`config.mk`:
```
export PLATFORM = ihp-sg13g2
export DESIGN_NAME = mem_store_ctrl
export DESIGN_NICKNAME = d
export VERILOG_FILES = /design/src/rtl/mem_store_ctrl.sv
export SDC_FILE = /design/constraint.sdc
export NUM_CORES = 1
export LEC_CHECK = 0
export ABC_AREA = 1
export BUFFER_PORTS_ARGS = -buffer_cell sg13g2_buf_2
export CAP_MARGIN = 20
export CORE_ASPECT_RATIO = 0.8
export CORE_MARGIN = 20
export CORE_UTILIZATION = 45
export DETAILED_ROUTE_END_ITERATION = 16
export GPL_TIMING_DRIVEN = 0
export HOLD_SLACK_MARGIN = 0.03
export PLACE_DENSITY = 0.74
export SKIP_LAST_GASP = 1
export SYNTH_ARGS = -nofsm -noshare
export SYNTH_HDL_FRONTEND = slang
export SYNTH_SLANG_ARGS = --single-unit
```
`constraint.sdc`:
```
create_clock -name clk -period 1.09 [get_ports clk]
set_clock_uncertainty 0.05 [all_clocks]
set_input_delay 0 -clock clk [delete_from_list [all_inputs] [get_ports clk]]
set_output_delay 0 -clock clk [all_outputs]
set_load 0.03 [all_outputs]
```
`src/rtl/mem_store_ctrl.sv`:
```
// Single-word store sequencer to data memory: IDLE -> SETUP -> WRITE -> DONE.
// Latency: accept edge N, write strobe from N+2, done/err pulse one cycle after ack or timeout.
// Backpressure: Store_ready is low while busy; requests seen while busy are dropped, not queued.
module mem_store_ctrl #(
    parameter int DATA_W  = 16,
    parameter int ADDR_W  = 16,
    parameter int TIMEOUT = 15
) (
    input  logic              clk,
    input  logic              reset,
    input  logic              Store_req,
    input  logic [ADDR_W-1:0] AR_in,
    input  logic [DATA_W-1:0] MDR_in,
    output logic              Store_ready,
    output logic [ADDR_W-1:0] Mem_Addr_Bus,
    output logic [DATA_W-1:0] Mem_Data_Out,
    output logic              Mem_Wr_En,
    input  logic              Mem_Ack,
    output logic              Store_done,
    output logic              Store_err
);

    typedef enum logic [1:0] {IDLE, SETUP, WRITE, DONE} state_t;

    localparam logic [7:0] LAST_WAIT = 8'(TIMEOUT - 1);

    state_t     state, next_state;
    logic [7:0] wait_cnt, wait_cnt_d;
    logic       ok_d;

    always_comb begin
        next_state = state;
        wait_cnt_d = wait_cnt;
        ok_d       = 1'b0;
        case (state)
            IDLE: begin
                if (Store_req) next_state = SETUP;
            end
            SETUP: begin
                next_state = WRITE;
                wait_cnt_d = 8'd0;
            end
            WRITE: begin
                wait_cnt_d = wait_cnt + 8'd1;
                // Ack takes priority over an expiring wait window.
                if (Mem_Ack) begin
                    next_state = DONE;
                    ok_d       = 1'b1;
                end else if (wait_cnt == LAST_WAIT) begin
                    next_state = DONE;
                end
            end
            DONE: begin
                next_state = IDLE;
            end
            default: next_state = IDLE;
        endcase
    end

    // Outputs are registered from the next state so they line up with the state they describe.
    always_ff @(posedge clk) begin
        if (reset) begin
            state        <= IDLE;
            wait_cnt     <= 8'd0;
            Mem_Addr_Bus <= '0;
            Mem_Data_Out <= '0;
            Mem_Wr_En    <= 1'b0;
            Store_ready  <= 1'b1;
            Store_done   <= 1'b0;
            Store_err    <= 1'b0;
        end else begin
            state    <= next_state;
            wait_cnt <= wait_cnt_d;
            if (state == IDLE && Store_req) begin
                Mem_Addr_Bus <= AR_in;
                Mem_Data_Out <= MDR_in;
            end
            Mem_Wr_En   <= (next_state == WRITE);
            Store_ready <= (next_state == IDLE);
            Store_done  <= (next_state == DONE) && ok_d;
            Store_err   <= (next_state == DONE) && !ok_d;
        end
    end

endmodule

```
# Yosys cells after proc, flatten, opt, wreduce, memory -nomap -nowiden
# Index checks and enable logic that the tools add are counted.
# word_totals
regBits,46
input_bits,36
wordCells,29
# classes
muxes,7
n_eq_ne,6
reduce_logical,7
add_sub_neg,1
# ops
operator,count
$pmux W8 S2,1
$add A8 B1 Y8 const B,1
$eq A2 B2 Y1 const B,4
$eq A8 B4 Y1 const B,1
$pmux W2 S4,1
$mux W2,3
$logic_not A2 Y1,2
$logic_and A1 B1 Y1,3
$eq A2 B1 Y1 const B,1
$mux W1,2
$reduce_bool A2 Y1,1
$logic_not A1 Y1,1

# Logic depth before layout (Yosys ltp)
# Gate-level depths: netlist of the first run.
# depth
word_depth,6
depth_mapped,8
depth_no_buf,8

# Worst setup path after synthesis of the first run
# No wires, ideal clock.
# synth_path
path_type,register to register
start,register state[0]
end,register Mem_Addr_Bus[11]
setup_ps,123
stages_incl_launch_ff,8
n_path_buf,3
setup_slack_ps,271
required_time_ps,917
t_arrival_ps,646
cell_sequence,dfrbpq_1 inv_4 nand3_1 buf_2 buf_8 buf_8 o21ai_1 a21oi_1
# synth_between
elab_chain_len,2
# synth_rtl
item,line_no,text
start: declaration,27,"state_t state, next_state;"
start signal: assignment,72,state <= next_state;
$logic_not A2 Y1,74,if (state == IDLE && Store_req) begin
$logic_and A1 B1 Y1,74,
end signal: assignment,75,Mem_Addr_Bus <= AR_in;
end: declaration,15,"output logic [ADDR_W-1:0] Mem_Addr_Bus,"
# Every way passes these cells.
# A chain may end at the register's enable or synchronous reset.

# Final worst setup path of the first run
# layout_path
start,register state[0]
end,register Mem_Data_Out[1]
# layout_between
elab_chain_len,2
# layout_rtl
item,line_no,text
$logic_not A2 Y1,74,
$logic_and A1 B1 Y1,74,
end signal: assignment,76,Mem_Data_Out <= MDR_in;
end: declaration,16,"output logic [DATA_W-1:0] Mem_Data_Out,"
# Every way passes these cells.

==> flow_summary.ini, run 1 <==
[status]
outcome = finished clean

[setup_path]
critPathSlowestCell = dfrbpq_2
critPathMaxStageDelay_ns = 0.20
cp.required_ns = 1.15
crit_type = reg -> reg
worstSetupStartpointType = register
worstSetupEndpointType = register
cp_data_arrival_time_ns = 1.10
crit_chain = inv_4 > nand3_1 > buf_2 > buf_8 > buf_16 > buf_8 > buf_16 > o21ai_1 > a21oi_1
critPathMaxFanout = 8

[cells_and_area]
fin_util = 0.729
num-fill-cells = 344
final_common_cell = buf_2
diodes = 0
areaGrowthSynthToFinish_pct = 50.5
layout_common_cells = buf_2, tiehi, dfrbpq_1
final_layout_size_suffix_gt1_frac = 0.290
final_nets = 426

[floorplan]
core_area_um2 = 7620
die_area_um2 = 17100
rows = 20
io_pins = 72
tapCellCount = 0
initial_core_util = 0.484
chipHeight_um = 121
fp.dieW_um = 141

[clock_tree]
cts_buffer_depth = 2
insertion_delay_ns = 0.23
numCtsBuffers = 9
cts-root-buf = buf_4
cts_tree = done
cts.sinks = 46
clkSlewWorstSetupHoldPaths_ns = 0.04
htreeDepth = 3

[power]
p_leak_nw = 171
p_per_area_nw_per_um2 = 677
ir_drop_mv = 5.88

[timing]
setup_viol = 0
clock.fmax_mhz = 958
finalHoldViolations = 0
min_period_over_period = 0.958
report.final.slew_viol_count = 0
fanout_violations = 0
period_minus_slack_ns = 1.04
timing.setup.tns_ns = 0
worst_pin_slew_ns = 0.214
maxSlewHeadroom = 0.915

[yosys]
synth_area_um2 = 3690
syn_inst = 214
ys_seq_area_frac = 0.611
synth-simple-area-share = 0.103
synthXorXnorAreaFrac = 0
synth_comb_area_leader = compound AO/OA/AOI/OAI gates
synth-compound-area-share = 0.179
synth_cell_types = 21
synth_area_per_cell_um2 = 17.2
yosys_warnings = 1
synth.area.mux_share = 0
ys_seq_elements = 46

[global_routing]
grt_max_degree = 9
first_global_vias = 1927
grt_use_total = 0.0660
grt_overflow = 0
grt_antenna_before_repair = 0
grt_pass1_wl_um = 12400

[placement]
portBuffers = 70
dp.final_hpwl_um = 6080
gp_congestion = 0.510

[route]
via_per_inst = 4.78
routed_wl_um = 8280
dr.pass1.iters = 4
drt_iter0_markers = 89
vias = 1864
drcViolationCount = 0
ant_nets = 0
wire_per_inst_um = 21.2

[worst_hold_path]
hold_path.class = in -> reg

[flow_run]
drv_cap = 0
[state kept, by name (all words and copies together), names as in the netlist]
register,count
Mem_Addr_Bus,16
Mem_Data_Out,16
Mem_Wr_En,1
Store_done,1
Store_err,1
Store_ready,1
state,2
wait_cnt,8
[path summary, 6_finish.rpt]
path	startpoint	endpoint	slack [ns]	cells after the start
worst max-delay path	state[0]	Mem_Data_Out[1]	0.05	9
worst min-delay path	reset	state[0]	0.04	3
worst max register to register	state[0]	Mem_Data_Out[1]	0.05	9
worst min register to register	Mem_Addr_Bus[0]	Mem_Addr_Bus[0]	0.24	2
[stage by stage]
| stage | setup WS (ns) | instance area, µm² | cells | hold WS (ns) | power [mW] |
|---|---|---|---|---|---|
| after floorplan | 0.271 | 4020 | 259 | 0.0727 | 2.80 |
| final | 0.0461 | 5560 | 390 | 0.0437 | 3.76 |
| after CTS | 0.0186 | 5470 | 386 | 0.0487 | 3.74 |
| after global placement | 0.189 | 4650 | 329 | 0.122 | 2.98 |
| after global routing | -0.0151 | 5560 | 390 | 0.0558 | 3.89 |
| after detailed placement | -0.221 | 4740 | 341 | 0.0989 | 3.01 |
[critical path, delay by kind of cell (launching register included)]
kind                   cells  cell delay [ns]
buffers and inverters      6             0.44
DFF                        1             0.20
AOI/OAI and AO/OA          2             0.16
and+or+nand+nor            1             0.08
[cell usage after synthesis]
library cell | n | share of area
dfrbpq_1 | 46 | 0.61
nand3_1 | 4 | 0.0098
tiehi | 1 | 0.0020
buf_8 | 2 | 0.013
nand2_2 | 7 | 0.021
inv_2 | 2 | 0.0039
nor2b_2 | 3 | 0.010
inv_4 | 1 | 0.0029
nor2_2 | 2 | 0.0059
and2_1 | 1 | 0.0025
nand2_1 | 13 | 0.026
nor2_1 | 7 | 0.014
a221oi_1 | 1 | 0.0039
nor2b_1 | 2 | 0.0049
a22oi_1 | 2 | 0.0059
nor3_1 | 4 | 0.0098
buf_4 | 4 | 0.016
buf_2 | 6 | 0.015
a21oi_1 | 37 | 0.091
o21ai_1 | 32 | 0.079
inv_1 | 37 | 0.055
[report_power, final]
part | switching, mW | internal, mW
Combinational | 0.339 | 0.285
Sequential | 0.0415 | 2.44
Clock | 0.348 | 0.309
Total | 0.729 | 3.03
[cell type report]
class / count / area (µm²) / area share
Timing Repair Buffer: 120 / 1390 / 0.251
Clock buffer: 9 / 131 / 0.0235
Multi-Input combinational cell: 115 / 1040 / 0.188
Inverter: 40 / 227 / 0.0408
Tie cell: 46 / 334 / 0.0601
Buffer: 12 / 160 / 0.0287
Clock inverter: 2 / 10.9 / 0.00196
Sequential cell: 46 / 2260 / 0.406
[per-layer routing]
metal | up-vias | wire, µm | part of all wire | GRT usage
Metal1 | 1030 | - | - | -
Metal2 | 805 | 4470 | 0.54 | 0.168
Metal3 | 27 | 3700 | 0.45 | 0.103
Metal4 | 2 | 114 | 0.014 | 0.000845
Metal5 | - | 6 | 0.00072 | 0
[cells by family after synthesis]
family                 Yosys count
other                            1
AND/OR/NAND/NOR                 43
buffers and inverters           52
flip-flops                      46
AO/OA/AOI/OAI                   72
[what timing repair did]
item / in CTS / in global routing
hold endpoints to repair: 37 / 0
endpoints found under the setup margin: 27 / 16
hold buffers: 34 / 0
setup buffers: 0 / 4
resized for setup: 9 / 5
pin swaps: 1 / 3
No activity file was read; power rests on OpenSTA's default activity.
==> inputs of run 2 (changes only) <==
--- a/config.mk
+++ b/config.mk
@@ -15,6 +15,7 @@
 export GPL_TIMING_DRIVEN = 0
 export HOLD_SLACK_MARGIN = 0.03
 export PLACE_DENSITY = 0.74
+export SKIP_CTS_REPAIR_TIMING = 1
 export SKIP_LAST_GASP = 1
 export SYNTH_ARGS = -nofsm -noshare
 export SYNTH_HDL_FRONTEND = slang
==> constraint.sdc (replaced) <==
create_clock -name clk -period 1.2 [get_ports clk]
set_clock_uncertainty 0.05 [all_clocks]
set_input_delay 0 -clock clk [delete_from_list [all_inputs] [get_ports clk]]
set_output_delay 0 -clock clk [all_outputs]
set_load 0.03 [all_outputs]
==> flow_summary.ini, run 2 (synthesized netlist as in run 1, its figures left out) <==
[clock_tree]
cts_tree = done
htreeDepth = 3
numCtsBuffers = 9
cts-root-buf = buf_4
cts_buffer_depth = 2
insertion_delay_ns = 0.23
clkSlewWorstSetupHoldPaths_ns = 0.04
cts.sinks = 46

[global_routing]
grt_use_total = 0.0600
grt_pass1_wl_um = 11200
grt_overflow = 0
grt_max_degree = 9
grt_antenna_before_repair = 0
first_global_vias = 1758

[cells_and_area]
final_layout_size_suffix_gt1_frac = 0.285
final_nets = 422
largest_registers = Mem_Addr_Bus x16, Mem_Data_Out x16, wait_cnt x8
areaGrowthSynthToFinish_pct = 47.8
final_common_cell = buf_2
design_area_um2 = 5450
diodes = 0
layout_common_cells = buf_2, tiehi, dfrbpq_1

[setup_path]
r2r_setup_slack_ns = 0.07
critPathMaxFanout = 8
r2r-end = Mem_Data_Out[2]
critPathMaxStageDelay_ns = 0.20
reg2reg_from = state[0]
crit_type = reg -> reg
cp.required_ns = 1.25
cp_top_family = buffers and inverters
reg2regPathDepth = 8
crit_buf_inv = 6
crit_chain = inv_4 > nand3_1 > buf_2 > buf_8 > buf_4 > buf_4 > buf_1 > a21oi_1
worstSetupEndpointType = register
cp_data_arrival_time_ns = 1.18
critPathSlowestCell = dfrbpq_2
worstSetupStartpointType = register
path_common_cell = buf_4

[worst_hold_path]
hold_path.class = in -> reg
worst_hold_path.endpoint = state[0]
hp-start = reset
hold_depth = 3

[timing]
fanout_violations = 0
report.final.slew_viol_count = 0
rsz0062_at_grt = false
finalHoldViolations = 0
clock.fmax_mhz = 883
hold_ws_ns = 0.0445
setup_viol = 0
maxSlewHeadroom = 0.925
period_minus_slack_ns = 1.13
worst_pin_slew_ns = 0.189
min_period_over_period = 0.944

[floorplan]
rows = 20
fp.dieW_um = 141
core_area_um2 = 7620
chipHeight_um = 121
initial_core_util = 0.484
io_pins = 72
die_area_um2 = 17100
tapCellCount = 0

[route]
vias = 1833
ant_nets = 0
drcViolationCount = 0
drt_iter0_markers = 73
wire_per_inst_um = 21.2
routed_wl_um = 8190
via_per_inst = 4.75
dr.pass1.iters = 4

[placement]
place_area_um2 = 4740
dp.final_hpwl_um = 6080
portBuffers = 70
gp_congestion = 0.510

[flow_run]
drv_cap = 0

[power]
p_leak_nw = 174
p_per_area_nw_per_um2 = 620
ir_drop_mv = 5.34

[status]
outcome = finished clean
==> run 2: worst register-to-register path, delay by kind of cell, from the launching register on <==
kind	cells	stage delay, ns
and+or+nand+nor	1	0.09
DFF	1	0.20
AOI/OAI and AO/OA	1	0.12
buffers and inverters	6	0.55
==> run 2: per-layer routing <==
metal,routed length [µm],share of wire,global-route usage
Metal2,4460,0.54,0.146
Metal5,0,0,0
Metal4,86,0.010,0
Metal3,3650,0.45,0.100
==> run 2: worst max path at each step <==
stage,startpoint,end,slack [ns],cells after the start
floorplan,state[0],Mem_Addr_Bus[11],0.38,7
detailed placement,state[0],Mem_Data_Out[2],-0.11,9
global placement,state[0],Mem_Addr_Bus[11],0.30,7
global route,state[1],Mem_Data_Out[2],0.01,8
finish,state[0],Mem_Data_Out[2],0.07,8
CTS,state[0],Mem_Data_Out[2],-0.14,9
==> run 2: stage by stage <==
step | TNS [ns] | instances | worst slack, ns | power [mW] | utilization
after floorplan | 0 | 259 | 0.381 | 2.55 | -
after global placement | 0 | 329 | 0.299 | 2.71 | 0.610
after detailed placement | -2.09 | 341 | -0.111 | 2.74 | 0.622
after CTS | -2.63 | 352 | -0.136 | 3.32 | 0.640
after global routing | 0 | 386 | 0.0103 | 3.50 | 0.716
final | 0 | 386 | 0.0670 | 3.38 | 0.716
==> run 2: power by group <==
| group | switching, mW | internal (mW) | total [mW] |
|---|---|---|---|
| sequential | 0.0384 | 2.22 | 2.25 |
| combinational | 0.300 | 0.234 | 0.533 |
| clock | 0.315 | 0.280 | 0.596 |
| total | 0.653 | 2.73 | 3.38 |
==> run 2: final cells by class <==
type / count / area [µm²]
sequential: 46 / 2260
timing repair buffer: 116 / 1290
multi-input combinational: 115 / 1040
clock inverter: 2 / 10.9
inverter: 40 / 227
tie: 46 / 334
clock buffer: 9 / 131
buffer: 12 / 160
fill: 356 / 2170
==> inputs of run 3 (changes only) <==
--- a/config.mk
+++ b/config.mk
@@ -8,13 +8,15 @@
 export ABC_AREA = 1
 export BUFFER_PORTS_ARGS = -buffer_cell sg13g2_buf_2
 export CAP_MARGIN = 20
-export CORE_ASPECT_RATIO = 0.8
+export CORE_ASPECT_RATIO = 0.5
 export CORE_MARGIN = 20
 export CORE_UTILIZATION = 45
+export CTS_CLUSTER_DIAMETER = 80
 export DETAILED_ROUTE_END_ITERATION = 16
 export GPL_TIMING_DRIVEN = 0
 export HOLD_SLACK_MARGIN = 0.03
 export PLACE_DENSITY = 0.74
+export REMOVE_ABC_BUFFERS = 1
 export SKIP_CTS_REPAIR_TIMING = 1
 export SKIP_LAST_GASP = 1
 export SYNTH_ARGS = -nofsm -noshare
==> flow_summary.ini, run 3 (synthesized netlist as in run 1, its figures left out) <==
[global_routing]
grt_antenna_before_repair = 0
grt_pass1_wl_um = 11100
first_global_vias = 1658
grt_max_degree = 9
grt_overflow = 0
grt_use_total = 0.0576

[timing]
finalHoldViolations = 0
hold_ws_ns = 0.238
min_period_over_period = 0.927
timing.setup.tns_ns = 0
report.final.slew_viol_count = 0
worst_pin_slew_ns = 0.180
fanout_violations = 0
setup_viol = 0
period_minus_slack_ns = 1.11
clock.fmax_mhz = 899
maxSlewHeadroom = 0.928

[floorplan]
rows = 16
io_pins = 72
die_area_um2 = 17500
fp.dieW_um = 168
core_area_um2 = 7720
chipHeight_um = 104
tapCellCount = 0
initial_core_util = 0.478

[route]
via_per_inst = 4.85
drt_iter0_markers = 110
dr.pass1.iters = 4
wire_per_inst_um = 20.4
vias = 1849
routed_wl_um = 7790
drcViolationCount = 0
ant_nets = 0

[setup_path]
crit_chain = inv_2 > nand3_1 > buf_4 > buf_4 > buf_2 > buf_2 > o21ai_1 > a21oi_1
critPathMaxStageDelay_ns = 0.21
worstSetupStartpointType = register
cp.required_ns = 1.24
reg2regPathDepth = 8
critPathSlowestCell = dfrbpq_1
crit_buf_inv = 5
critPathMaxFanout = 8
reg2reg_from = state[1]
crit_type = reg -> reg
crit_start = state[1]
worst-path-stages = 8
cp_top_family = buffers and inverters
cp_data_arrival_time_ns = 1.16
worstSetupEndpointType = register

[worst_hold_path]
hp-start = Mem_Data_Out[6]
hold_depth = 2
hold_path.class = reg -> reg

[clock_tree]
cts_buffer_depth = 2
numCtsBuffers = 9
htreeDepth = 3
cts-root-buf = buf_4
insertion_delay_ns = 0.23
cts_tree = done
clkSlewWorstSetupHoldPaths_ns = 0.04
cts.sinks = 46

[placement]
portBuffers = 71
dp.final_hpwl_um = 5840
gp_congestion = 0.516

[cells_and_area]
final_nets = 417
final_common_cell = buf_2
fin_util = 0.694
largest_registers = Mem_Addr_Bus x16, Mem_Data_Out x16, wait_cnt x8
final_layout_size_suffix_gt1_frac = 0.262
diodes = 0
layout_common_cells = buf_2, dfrbpq_1, tiehi
num-fill-cells = 375
areaGrowthSynthToFinish_pct = 45.2

[flow_run]
drv_cap = 0

[power]
p_leak_nw = 182
p_per_area_nw_per_um2 = 626
ir_drop_mv = 4.14

[status]
outcome = finished clean
run 3: cell types whose count changed in the layout (fill, tap and decap cells not counted), sizes merged:
cell	change
buf	-6
dlygate4sd3	+1
run 3: metrics by stage:
stage	power (mW)	setup WS (ns)	cells	area (µm²)
6_report	3.36	0.0873	381	5360
5_1_grt	3.49	-0.00992	381	5360
4_1_cts	3.31	-0.156	346	4770
3_5_place_dp	2.70	-0.135	335	4620
3_3_place_gp	2.67	-1.39	318	4500
2_1_floorplan	2.51	-0.847	247	3860
run 3: layout make-up:
type                            count  area, µm²  area share
Clock inverter                      2       10.9     0.00203
Multi-Input combinational cell    115       1040       0.195
Timing Repair Buffer              123       1360       0.254
Sequential cell                    46       2250       0.421
Tie cell                           46        334      0.0623
Inverter                           40        227      0.0423
Clock buffer                        9        131      0.0244
run 3: worst reg2reg max path: stages, from the launching register on:
cell and delay (ns):
dfrbpq_1 0.21, inv_2 0.04, nand3_1 0.04, buf_4 0.10, buf_4 0.11, buf_2 0.11, buf_2 0.14, o21ai_1 0.08
a21oi_1 0.09
run 3: power breakdown:
group,switching [mW],internal (mW),total [mW]
logic,0.294,0.211,0.505
registers,0.0370,2.21,2.25
clock network,0.318,0.280,0.599
run 3: path summary, 6_finish.rpt:
kind                                         end  slack [ns]
worst max-delay path            Mem_Addr_Bus[13]        0.09
worst min register to register   Mem_Data_Out[6]        0.24
worst max register to register  Mem_Addr_Bus[13]        0.09
worst min-delay path             Mem_Data_Out[6]        0.24
run 3: routing by layer:
| layer | global-route usage | wire (µm) | up-vias |
|---|---|---|---|
| Metal5 | 0 | 0 | - |
| Metal4 | 0 | 196 | 0 |
| Metal3 | 0.0747 | 2620 | 32 |
| Metal2 | 0.168 | 4970 | 809 |
| Metal1 | - | - | 1008 |
